--- src/rtl/nibble_serial_add_seq.sv ---
// nibble_serial_add_seq: computes a WORDS-nibble wide add by stepping an
// external 4-bit adder slice once per cycle, LSB nibble first, with the
// carry chained through a register between nibbles.
module nibble_serial_add_seq #(
  parameter int WORDS = 4
) (
  input  logic               clk,
  input  logic               rst,
  input  logic               in_valid,
  output logic               in_ready,
  input  logic [4*WORDS-1:0] in_a,
  input  logic [4*WORDS-1:0] in_b,
  input  logic               in_cin,
  output logic [3:0]         add_a,
  output logic [3:0]         add_b,
  output logic               add_cin,
  input  logic [3:0]         add_sum,
  input  logic               add_cout,
  output logic               out_valid,
  input  logic               out_ready,
  output logic [4*WORDS-1:0] out_sum,
  output logic               out_cout
);

  localparam int IW = (WORDS > 1) ? $clog2(WORDS) : 1;

  typedef enum logic [1:0] {IDLE, RUN, DONE} state_t;

  state_t                  state;
  logic [WORDS-1:0][3:0]   op_a, op_b, res, res_nxt;
  logic                    carry, cout_r;
  logic [IW-1:0]           idx;
  logic                    last;

  assign last     = (idx == IW'(WORDS - 1));
  // cout_r only changes on the final nibble, so it doubles as the held output
  assign out_cout = cout_r;

  // Adder slice operands: current nibble while running, quiet zeros otherwise
  always_comb begin
    add_a   = '0;
    add_b   = '0;
    add_cin = 1'b0;
    if (state == RUN) begin
      add_a   = op_a[idx];
      add_b   = op_b[idx];
      add_cin = carry;
    end
  end

  // Partial result with the current nibble's sum merged in
  always_comb begin
    res_nxt      = res;
    res_nxt[idx] = add_sum;
  end

  // Sequencer FSM; all handshake outputs and results are registered
  always_ff @(posedge clk) begin
    if (rst) begin
      state     <= IDLE;
      in_ready  <= 1'b1;
      out_valid <= 1'b0;
      out_sum   <= '0;
      cout_r    <= 1'b0;
      idx       <= '0;
      carry     <= 1'b0;
      res       <= '0;
      op_a      <= '0;
      op_b      <= '0;
    end else begin
      case (state)
        IDLE: begin
          if (in_valid && in_ready) begin
            op_a     <= in_a;
            op_b     <= in_b;
            carry    <= in_cin;
            idx      <= '0;
            in_ready <= 1'b0;
            state    <= RUN;
          end
        end
        RUN: begin
          res   <= res_nxt;
          carry <= add_cout;
          if (last) begin
            // top carry leaves the chain here; it never feeds nibble 0
            cout_r    <= add_cout;
            out_sum   <= res_nxt;
            out_valid <= 1'b1;
            state     <= DONE;
          end else begin
            idx <= idx + 1'b1;
          end
        end
        DONE: begin
          if (out_ready) begin
            out_valid <= 1'b0;
            in_ready  <= 1'b1;
            state     <= IDLE;
          end
        end
        default: begin
          state     <= IDLE;
          in_ready  <= 1'b1;
          out_valid <= 1'b0;
        end
      endcase
    end
  end

endmodule
--- config.mk ---
export PLATFORM = asap7
export DESIGN_NAME = nibble_serial_add_seq
export DESIGN_NICKNAME = d
export VERILOG_FILES = /design/src/rtl/nibble_serial_add_seq.sv
export SDC_FILE = /design/constraint.sdc
export NUM_CORES = 1
export LEC_CHECK = 0
export BUFFER_PORTS_ARGS = -buffer_cell BUFx2_ASAP7_75t_R
export CAP_MARGIN = 20
export CORE_MARGIN = 0.5
export CORE_UTILIZATION = 55
export CORNER = BC
export DETAILED_ROUTE_END_ITERATION = 6
export PLACE_DENSITY = 0.91
export SLEW_MARGIN = 20
export SYNTH_ARGS = -nofsm -noshare
export SYNTH_HDL_FRONTEND = slang
export SYNTH_SLANG_ARGS = --single-unit
--- constraint.sdc ---
# times in ps, capacitances in fF
create_clock -name clk -period 210 [get_ports clk]
set_input_delay 31.5 -clock clk [delete_from_list [all_inputs] [get_ports clk]]
set_output_delay 31.5 -clock clk [all_outputs]
set_load 1 [all_outputs]
==> out/qor.yml, run 1 <==
initial_utilization_pct: 55.6
dr.pass1.iters: 2
powerDensity_nw_per_um2: 21100
cp.required_ps: 179
synth-simple-area-share_pct: 19.4
post_dp_cell_area_um2: 49.6
fin_skew_ps: 4.65
max_stage_delay_ps: 56
synth_xor_area_share_pct: 0
rsz0062_at_grt: "yes"
path_cells: "BUFx6f, NAND2x1, OA211x2, OA21x2, BUFx2"
clk_pin_slew_ps: 27
crit_fanout: 8
slew-limit-headroom_pct: 74.0
violations: "setup timing"
fillers: 371
die_area_um2: 99.2
layout-drive-gt1-share_pct: 52.9
die_h_um: 9.96
cp_slowest_cell: "DFFHQNx2"
internal_power_uw: 846
wl_um: 782
synth.net_count: 375
min_period_ps: 219
synth_cell_types: 23
htreeDepth: 3
drt_iter0_drc: 80
ys_top_cells_by_area: "DFFHQNx1 (45%), OA211x2 (20%), NAND2x1 (13%)"
clkPwrFrac_pct: 35.3
tightest_slew_ps: 83.1
layout_setup_ws_ps: -8.94
dp.cells: 450
layoutNonFillerInstCount: 482
nets: 453
total_power_mw: 1.12
irDropWorstVdd_uv: 5950
via_per_inst: 6.70
portBuffers: 69
design_area_um2: 53.2
drc: 0
end_kind: "primary output"
die_x_um: 9.96
ys_ff_latch: 68
hp-class: "in2reg"
area_delta_synth_final_pct: 20.4
p_switching_uw: 277
grt.total_usage_pct: 9.83
numCtsBuffers: 9
synth.avg_cell_area_um2: 0.133
max_freq_ghz: 4.57
antenna_left: 0
cts_buffer_depth: 2
setup_violations: 8
path_buf_inv: 2
dpl.hpwl_um: 519
place_congestion: 0.528
tns_ps: -63.1
seqPwrFrac_pct: 48.5
synth_compound_area_share_pct: 25.5
wl_per_cell_um: 1.62
crit_type: "reg2out"
cts_num_sinks: 68
n_antenna_cell: 0
grt_overflow_total: 0
design.portCount: 70
hold_violations: 0
grt_max_degree: 49
yosysTopAreaCellShare_pct: 44.9
clk_latency_ps: 46
final_core_util_pct: 67.0
power_leakage_nw: 36.0
maxSlewViolCount: 0
finalCritPeriodShare_pct: 104
yosysTopAreaCell: "DFFHQNx1"
arrival_ps: 187
core_um2: 79.4
cp-start-kind: "register"
ys_warn_count: 1
cts_tree: "done"
drv_cap: 0
holdWs_ps: 3.02
syn_inst: 333
yosysSeqAreaShare_pct: 44.9
dpl_worst_slack_ps: 28.3
grt_pass1_wl_um: 1260
crit_family: "flip-flops"
synth_fa_ha_area_share_pct: 0
comb_power_share_pct: 16.1
clockRootBuffer: "BUFx2"
grt_pass1_vias: 2883
synth_comb_area_leader: "compound AO/OA/AOI/OAI gates"
syn_area_um2: 44.2
num_rows: 33
outcome: "finished with violations"
vias: 3230
p_sw_share_pct: 24.7
==> cells in the mapped netlist <==
master and number:
BUFx6f 4, INVx5 1, OR2x2 17, OA211x2 74, INVx1 40, INVx4 1
AO32x1 1, OR3x1 1, BUFx2 20, OA21x2 11, BUFx12f 1, AND2x2 2
AND4x1 1, DFFHQNx1 68, NAND2x1 66, OAI21x1 1, AOI21x1 5, AO21x1 4
OR4x1 5, BUFx3 3, AND3x1 3, NOR2x1 2, AOI211x1 2
==> layout make-up <==
cell class	count	area, µm²	share of cell area, %
Timing Repair Buffer	95	7.64	14.4
Multi-Input combinational cell	195	19.8	37.3
Tap cell	66	1.92	3.62
Sequential cell	68	19.9	37.3
Clock inverter	1	0.0729	0.137
Clock buffer	15	1.91	3.59
Inverter	42	1.95	3.67
==> cell families after synthesis <==
kind of cell / Yosys count
AO/OA/AOI/OAI: 98
flip-flops: 68
buffers and inverters: 70
AND/OR/NAND/NOR: 97
==> worst reg2reg max path: cells and delay by family, from the launching register on <==
family | cells | stage delay (ps)
compound gates | 1 | 25
buf+inv | 2 | 32
flops | 1 | 51
simple gates | 2 | 83
==> cells in the final DEF, fill, tap and decap left out <==
master,instances
AND2x2,2
AO32x1,1
OA211x2,74
OR4x1,5
BUFx24,2
BUFx3,16
BUFx6f,4
NAND2x1,66
OR3x1,1
INVx3,1
OAI21x1,1
OA21x2,11
INVx1,39
BUFx4f,2
AND3x1,3
BUFx2,85
AND4x1,1
AOI21x1,5
AOI211x1,2
BUFx12f,1
INVx4,1
INVx2,1
INVx5,1
DFFHQNx1,66
DFFHQNx2,2
AO21x1,4
NOR2x1,2
OR2x2,17
==> state kept, by name, indices dropped and copies added, names as in the netlist, 2 cells and up <==
register,count
state,2
idx,2
out_sum,16
res,12
op_a,16
op_b,16
==> worst paths after layout <==
| path | startpoint | slack (ps) | end | cells past startpoint |
|---|---|---|---|---|
| min reg2reg | out_sum[13] | 49 | out_sum[13] | 3 |
| max | idx[0] | -9 | add_b[1] | 5 |
| min | in_b[1] | 3 | op_b[1] | 2 |
| max reg2reg | state[0] | 17 | op_a[7] | 5 |
==> power groups by stage <==
stage	Clock (mW)	Combinational [mW]	Sequential [mW]
2_1_floorplan	0	0.142	0.560
3_3_place_gp	0	0.165	0.563
3_5_place_dp	0	0.166	0.564
4_1_cts	0.398	0.172	0.545
5_1_grt	0.415	0.189	0.547
6_report	0.397	0.181	0.545
==> repair_timing <==
item | in CTS | in global routing
hold buffers | 0 | 10
cloned | 1 | 1
hold endpoints to repair | 0 | 13
gates resized for setup | 8 | 6
setup endpoints to repair | 8 | 8
pin swaps | 0 | 0
setup buffers | 1 | 3
==> layer usage <==
metal | wire length (µm) | track usage, % | share of wire, %
M6 | 0 | 0 | 0
M2 | 292 | 22.2 | 37
M3 | 376 | 19.0 | 48
M5 | 34 | 3.63 | 4.3
M7 | 0 | 0 | 0
M4 | 78 | 3.34 | 10
No activity file was read; power rests on OpenSTA's default activity.
==> inputs of run 2 (changes only) <==
--- a/config.mk
+++ b/config.mk
@@ -7,6 +7,7 @@
 export LEC_CHECK = 0
 export BUFFER_PORTS_ARGS = -buffer_cell BUFx2_ASAP7_75t_R
 export CAP_MARGIN = 20
+export CORE_ASPECT_RATIO = 0.7
 export CORE_MARGIN = 0.5
 export CORE_UTILIZATION = 55
 export CORNER = BC
==> out/qor.yml, run 2 (synthesized netlist as in run 1, its figures left out) <==
slew-limit-headroom_pct: 67.8  # -6.3 points
register_area_um2: 19.9  # unchanged
grt_overflow_total: 0  # unchanged
worst-path-stages: 5  # unchanged
die_area_um2: 99.5  # +0.28%
end_kind: "primary output"
wl_per_cell_um: 1.72  # +6.0%
clkPwrFrac_pct: 38.4  # +3.1 points
violations: "setup timing"
max_stage_delay_ps: 50  # -6 ps
cts_tree: "done"
num_rows: 27  # -18%
core_um2: 77.6  # -2.3%
powerDensity_nw_per_um2: 22500  # +6.6%
wl_m3_um: 355  # -5.6%
initial_utilization_pct: 57.0  # +1.3 points
die_x_um: 11.7  # +18%
crit_type: "reg2out"
cp_slowest_cell: "DFFHQNx2"
layout_commonest_cell: "OA211x2"
finalCritPeriodShare_pct: 102  # -2.2 points
numCtsBuffers: 9  # unchanged
via_per_inst: 6.91  # +3.2%
path_buf_inv: 2  # unchanged
htreeDepth: 3  # unchanged
comb_power_share_pct: 14.9  # -1.2 points
design.portCount: 70  # unchanged
vias: 3159  # -2.2%
internal_power_uw: 898  # +6.2%
wl_um: 786  # +0.51%
worst-r2r-setup-slack_ps: 19  # +2 ps
cp-start-kind: "register"
path_cells: "BUFx6f, NAND2x1, OA211x2, OA21x2, BUFx3"
holdWs_ps: 3.37  # +0.345 ps
seqPwrFrac_pct: 46.7  # -1.8 points
drc: 0  # unchanged
design_area_um2: 52.0  # -2.2%
multi_input_area_um2: 19.8  # unchanged
hp-class: "in2reg"
power_leakage_nw: 35.4  # -1.7%
nets: 440  # -2.9%
fin_skew_ps: 2.90  # -1.75 ps
grt_max_degree: 62  # +27%
dr.pass1.iters: 4  # +2
cts_num_sinks: 68  # unchanged
cp.required_ps: 179  # about the same
drt_iter0_drc: 151  # +89%
layout-drive-gt1-share_pct: 51.4  # -1.5 points
clk_latency_ps: 46  # about the same
cts_buffer_depth: 2  # unchanged
irDropWorstVdd_uv: 7840  # +32%
rsz0062_at_grt: "yes"
drv_cap: 0  # unchanged
layout_setup_ws_ps: -4.35  # +4.59 ps
grt.total_usage_pct: 10.1  # +0.30 points
r2r_end: "op_a[7]"
final_cell_mix: "OA211x2 (74), NAND2x1 (66), DFFHQNx1 (66)"
tightest_slew_ps: 103  # +20.1 ps
m4_length_um: 73  # -6.4%
p_switching_uw: 273  # -1.5%
area_delta_synth_final_pct: 17.8
m2Wirelength_um: 323  # +11%
dpl.hpwl_um: 532  # +2.4%
place_congestion: 0.544  # +3.1%
post_dp_cell_area_um2: 49.2  # -0.88%
arrival_ps: 183  # -5 ps
outcome: "finished with violations"
hold_violations: 0  # unchanged
crit_fanout: 11  # +3
reg_top3: "op_a (16), op_b (16), out_sum (16)"
grt_pass1_vias: 2956  # +2.5%
die_h_um: 8.50  # -15%
min_period_ps: 214  # -4.59 ps
endpoint: "add_a[0]"
antenna_left: 0  # unchanged
cp-startpoint: "idx[0]"
crit_family: "flip-flops"
p_sw_share_pct: 23.3  # -1.4 points
portBuffers: 69  # unchanged
n_antenna_cell: 0  # unchanged
maxSlewViolCount: 0  # unchanged
setup_violations: 8  # unchanged
clockRootBuffer: "BUFx4"
fillers: 397  # +7.0%
grt_pass1_wl_um: 1280  # +1.7%
r2r_cells: 5  # unchanged
clk_pin_slew_ps: 16  # -11 ps
r2r_start: "state[0]"
max_freq_ghz: 4.67  # +2.1%
[run 2: changes by cell type in the layout (fill, tap and decap cells not counted)]
cell / previous run / this run
BUFx3: 16 / 17
BUFx4: 0 / 9
BUFx2: 85 / 63
BUFx12f: 1 / 0
BUFx4f: 2 / 0
BUFx24: 2 / 1
BUFx12: 0 / 3
[run 2: timing repair]
action,in CTS,in global routing
setup buffers,3,0
gates cloned,1,0
pin swaps,1,0
gates resized for setup,14,0
hold buffers,0,0
setup endpoints to repair,8,8
[run 2: area by class of cell]
cell class                 count  share of cell area, %
clock inverter                 1                  0.140
timing repair buffer          82                   12.5
inverter                      42                   3.76
multi-input combinational    195                   38.1
sequential                    68                   38.2
tap                           54                   3.03
clock buffer                  15                   4.23
[run 2: power groups by stage]
stage               registers, mW  logic, mW  clock network [mW]
floorplan                   0.560      0.142                   0
global placement            0.564      0.164                   0
detailed placement          0.564      0.166                   0
CTS                         0.547      0.173               0.450
global route                0.548      0.181               0.464
finish                      0.547      0.174               0.449
[run 2: how the worst min path moves through the flow]
stage	slack, ps	startpoint	endpoint	depth (start not counted)
floorplan	27	rst	state[0]	1
global placement	48	out_sum[14]	out_sum[14]	3
detailed placement	48	out_sum[12]	out_sum[12]	3
CTS	2	rst	out_sum[12]	2
global route	2	rst	out_sum[12]	2
finish	3	rst	out_sum[12]	2
[run 2: routing by layer]
metal | track usage (%) | vias to the layer above | share of wire [%]
M5 | 3.02 | 0 | 4.2
M4 | 4.06 | 47 | 9.3
M6 | 0 | 0 | 0
M1 | - | 1254 | -
M2 | 23.7 | 1661 | 41
M7 | 0 | - | 0
M3 | 18.8 | 197 | 45
[run 2: stage by stage]
step	instances	util (%)	total power, mW	setup slack (ps)	TNS (ps)
after floorplan	333	-	0.703	38.9	0
after global placement	437	63.4	0.728	30.7	0
after detailed placement	437	63.4	0.730	28.6	0
after CTS	457	67.1	1.17	-2.49	-12.6
after global routing	457	67.1	1.19	-8.14	-53.8
final	457	67.1	1.17	-4.35	-24.1
==> inputs of run 3 (changes only) <==
--- a/config.mk
+++ b/config.mk
@@ -8,11 +8,11 @@
 export BUFFER_PORTS_ARGS = -buffer_cell BUFx2_ASAP7_75t_R
 export CAP_MARGIN = 20
 export CORE_ASPECT_RATIO = 0.7
-export CORE_MARGIN = 0.5
-export CORE_UTILIZATION = 55
+export CORE_MARGIN = 1.2
+export CORE_UTILIZATION = 35
 export CORNER = BC
 export DETAILED_ROUTE_END_ITERATION = 6
-export PLACE_DENSITY = 0.91
+export PLACE_DENSITY = 0.66
 export SLEW_MARGIN = 20
 export SYNTH_ARGS = -nofsm -noshare
 export SYNTH_HDL_FRONTEND = slang
==> out/qor.yml, run 3 (synthesized netlist as in run 1, its figures left out) <==
drv_cap: 0  # unchanged
crit_fanout: 7  # -4
dp.cells: 454  # +3.9%
cp-start-kind: "register"
grt.total_usage_pct: 6.09  # -4.0 points
cp.required_ps: 179  # about the same
dpl_worst_slack_ps: 21.1  # -7.49 ps
htreeDepth: 3  # unchanged
clk_pin_slew_ps: 18  # +2 ps
grt_overflow_total: 0  # unchanged
clockRootBuffer: "BUFx4"
n_antenna_cell: 0  # unchanged
fin_skew_ps: 3.09  # +0.185 ps
arrival_ps: 185  # +2 ps
maxSlewViolCount: 0  # unchanged
core_um2: 122  # +58%
via_per_inst: 6.54  # -5.4%
wl_um: 902  # +15%
violations: "setup timing"
cts_buffer_depth: 2  # unchanged
multi_input_area_um2: 19.8  # unchanged
rsz0062_at_grt: "yes"
cts_num_sinks: 68  # unchanged
hp-start: "in_b[10]"
crit_type: "reg2out"
min_period_ps: 216  # +2.05 ps
r2r_start: "state[0]"
die_x_um: 15.8  # +35%
numCtsBuffers: 9  # unchanged
powerDensity_nw_per_um2: 21500  # -4.4%
hp-class: "in2reg"
layout_setup_ws_ps: -6.39  # -2.05 ps
num_rows: 34  # +26%
portBuffers: 69  # unchanged
finalCritPeriodShare_pct: 103  # +0.97 points
clk_latency_ps: 47  # about the same
hold_violations: 0  # unchanged
design.portCount: 70  # unchanged
grt_pass1_vias: 2970  # +0.47%
outcome: "finished with violations"
die_h_um: 11.8  # +39%
dpl.hpwl_um: 654  # +23%
fillers: 609  # +53%
nets: 447  # +1.6%
slew-limit-headroom_pct: 73.3  # +5.6 points
irDropWorstVdd_uv: 6090  # -22%
area_delta_synth_final_pct: 19.5
end_kind: "primary output"
tightest_slew_ps: 85.4  # -17.8 ps
layoutNonFillerInstCount: 478  # +4.6%
grt_max_degree: 49  # -21%
place_congestion: 0.533  # -2.1%
antenna_left: 0  # unchanged
reg_top3: "op_a (16), op_b (16), out_sum (16)"
drc: 0  # unchanged
layout_commonest_cell: "OA211x2"
drt_iter0_drc: 95  # -37%
final_cell_mix: "OA211x2 (74), BUFx2 (68), NAND2x1 (66), DFFHQNx1 (66), INVx1 (39)"
grt_pass1_wl_um: 1440  # +12%
cts_tree: "done"
register_area_um2: 19.9  # unchanged
dr.pass1.iters: 4  # unchanged
vias: 3126  # -1.0%
power_leakage_nw: 35.6  # +0.46%
die_area_um2: 187  # +88%
wl_per_cell_um: 1.89  # +9.7%
max_freq_ghz: 4.62  # -0.95%
layout-drive-gt1-share_pct: 52.2  # +0.83 points
setup_violations: 8  # unchanged
cp-startpoint: "idx[0]"
initial_utilization_pct: 36.1  # -21 points
## run 3: cell count changes in the layout (fill, tap and decap cells not counted), sizes merged
cell,previous run,this run
INV,43,46
BUF,97,101
## run 3: per-layer routing
metal / track usage, % / wire [µm] / vias to the layer above
M1: - / - / 1268
M6: 0 / 0 / 0
M3: 9.41 / 347 / 160
M5: 2.84 / 51 / 0
M7: 0 / 0 / -
M2: 14.8 / 412 / 1654
M4: 3.24 / 91 / 44
## run 3: stage by stage
| stage | TNS, ps | cell area (µm²) | hold WS (ps) | power (mW) | util [%] |
|---|---|---|---|---|---|
| floorplan | 0 | 44.2 | 26.8 | 0.703 | - |
| global placement | 0 | 49.8 | 47.6 | 0.734 | 40.7 |
| detailed placement | 0 | 49.8 | 48.1 | 0.735 | 40.7 |
| CTS | -38.4 | 52.5 | 1.58 | 1.14 | 42.9 |
| global route | -86.7 | 52.8 | 0.00734 | 1.17 | 43.1 |
| finish | -34.2 | 52.8 | 3.15 | 1.14 | 43.1 |
## run 3: critical path, stage by stage (launching register included)
cell,delay [ps]
DFFHQNx2,50
BUFx3,22
NAND2x1,7
OA211x2,25
OA21x2,17
BUFx2,14
## run 3: power breakdown
part	internal [mW]	switching [mW]
Sequential	0.527	0.0194
Combinational	0.0977	0.0807
Clock	0.220	0.191
## run 3: cell type report
type                            instances  share of cell area [%]
Inverter                               42                    3.70
Multi-Input combinational cell        195                    37.6
Clock inverter                          4                   0.608
Tap cell                               68                    3.76
Sequential cell                        68                    37.6
Timing Repair Buffer                   89                    13.5
Clock buffer                           12                    3.23
## run 3: path summary, 6_finish.rpt
kind                            cells past startpoint     endpoint  slack, ps
worst max register to register                      5     op_b[13]         17
worst min-delay path                                2     op_b[10]          3
worst min register to register                      3  out_sum[14]         49
worst max-delay path                                5     add_b[3]         -6
## run 3: what timing repair did
action | CTS | global route
cloned | 1 | 0
setup buffers | 3 | 0
pin swaps | 0 | 0
hold endpoints to repair | 4 | 3
hold buffers | 1 | 3
resized for setup | 13 | 2
setup endpoints to repair | 8 | 8
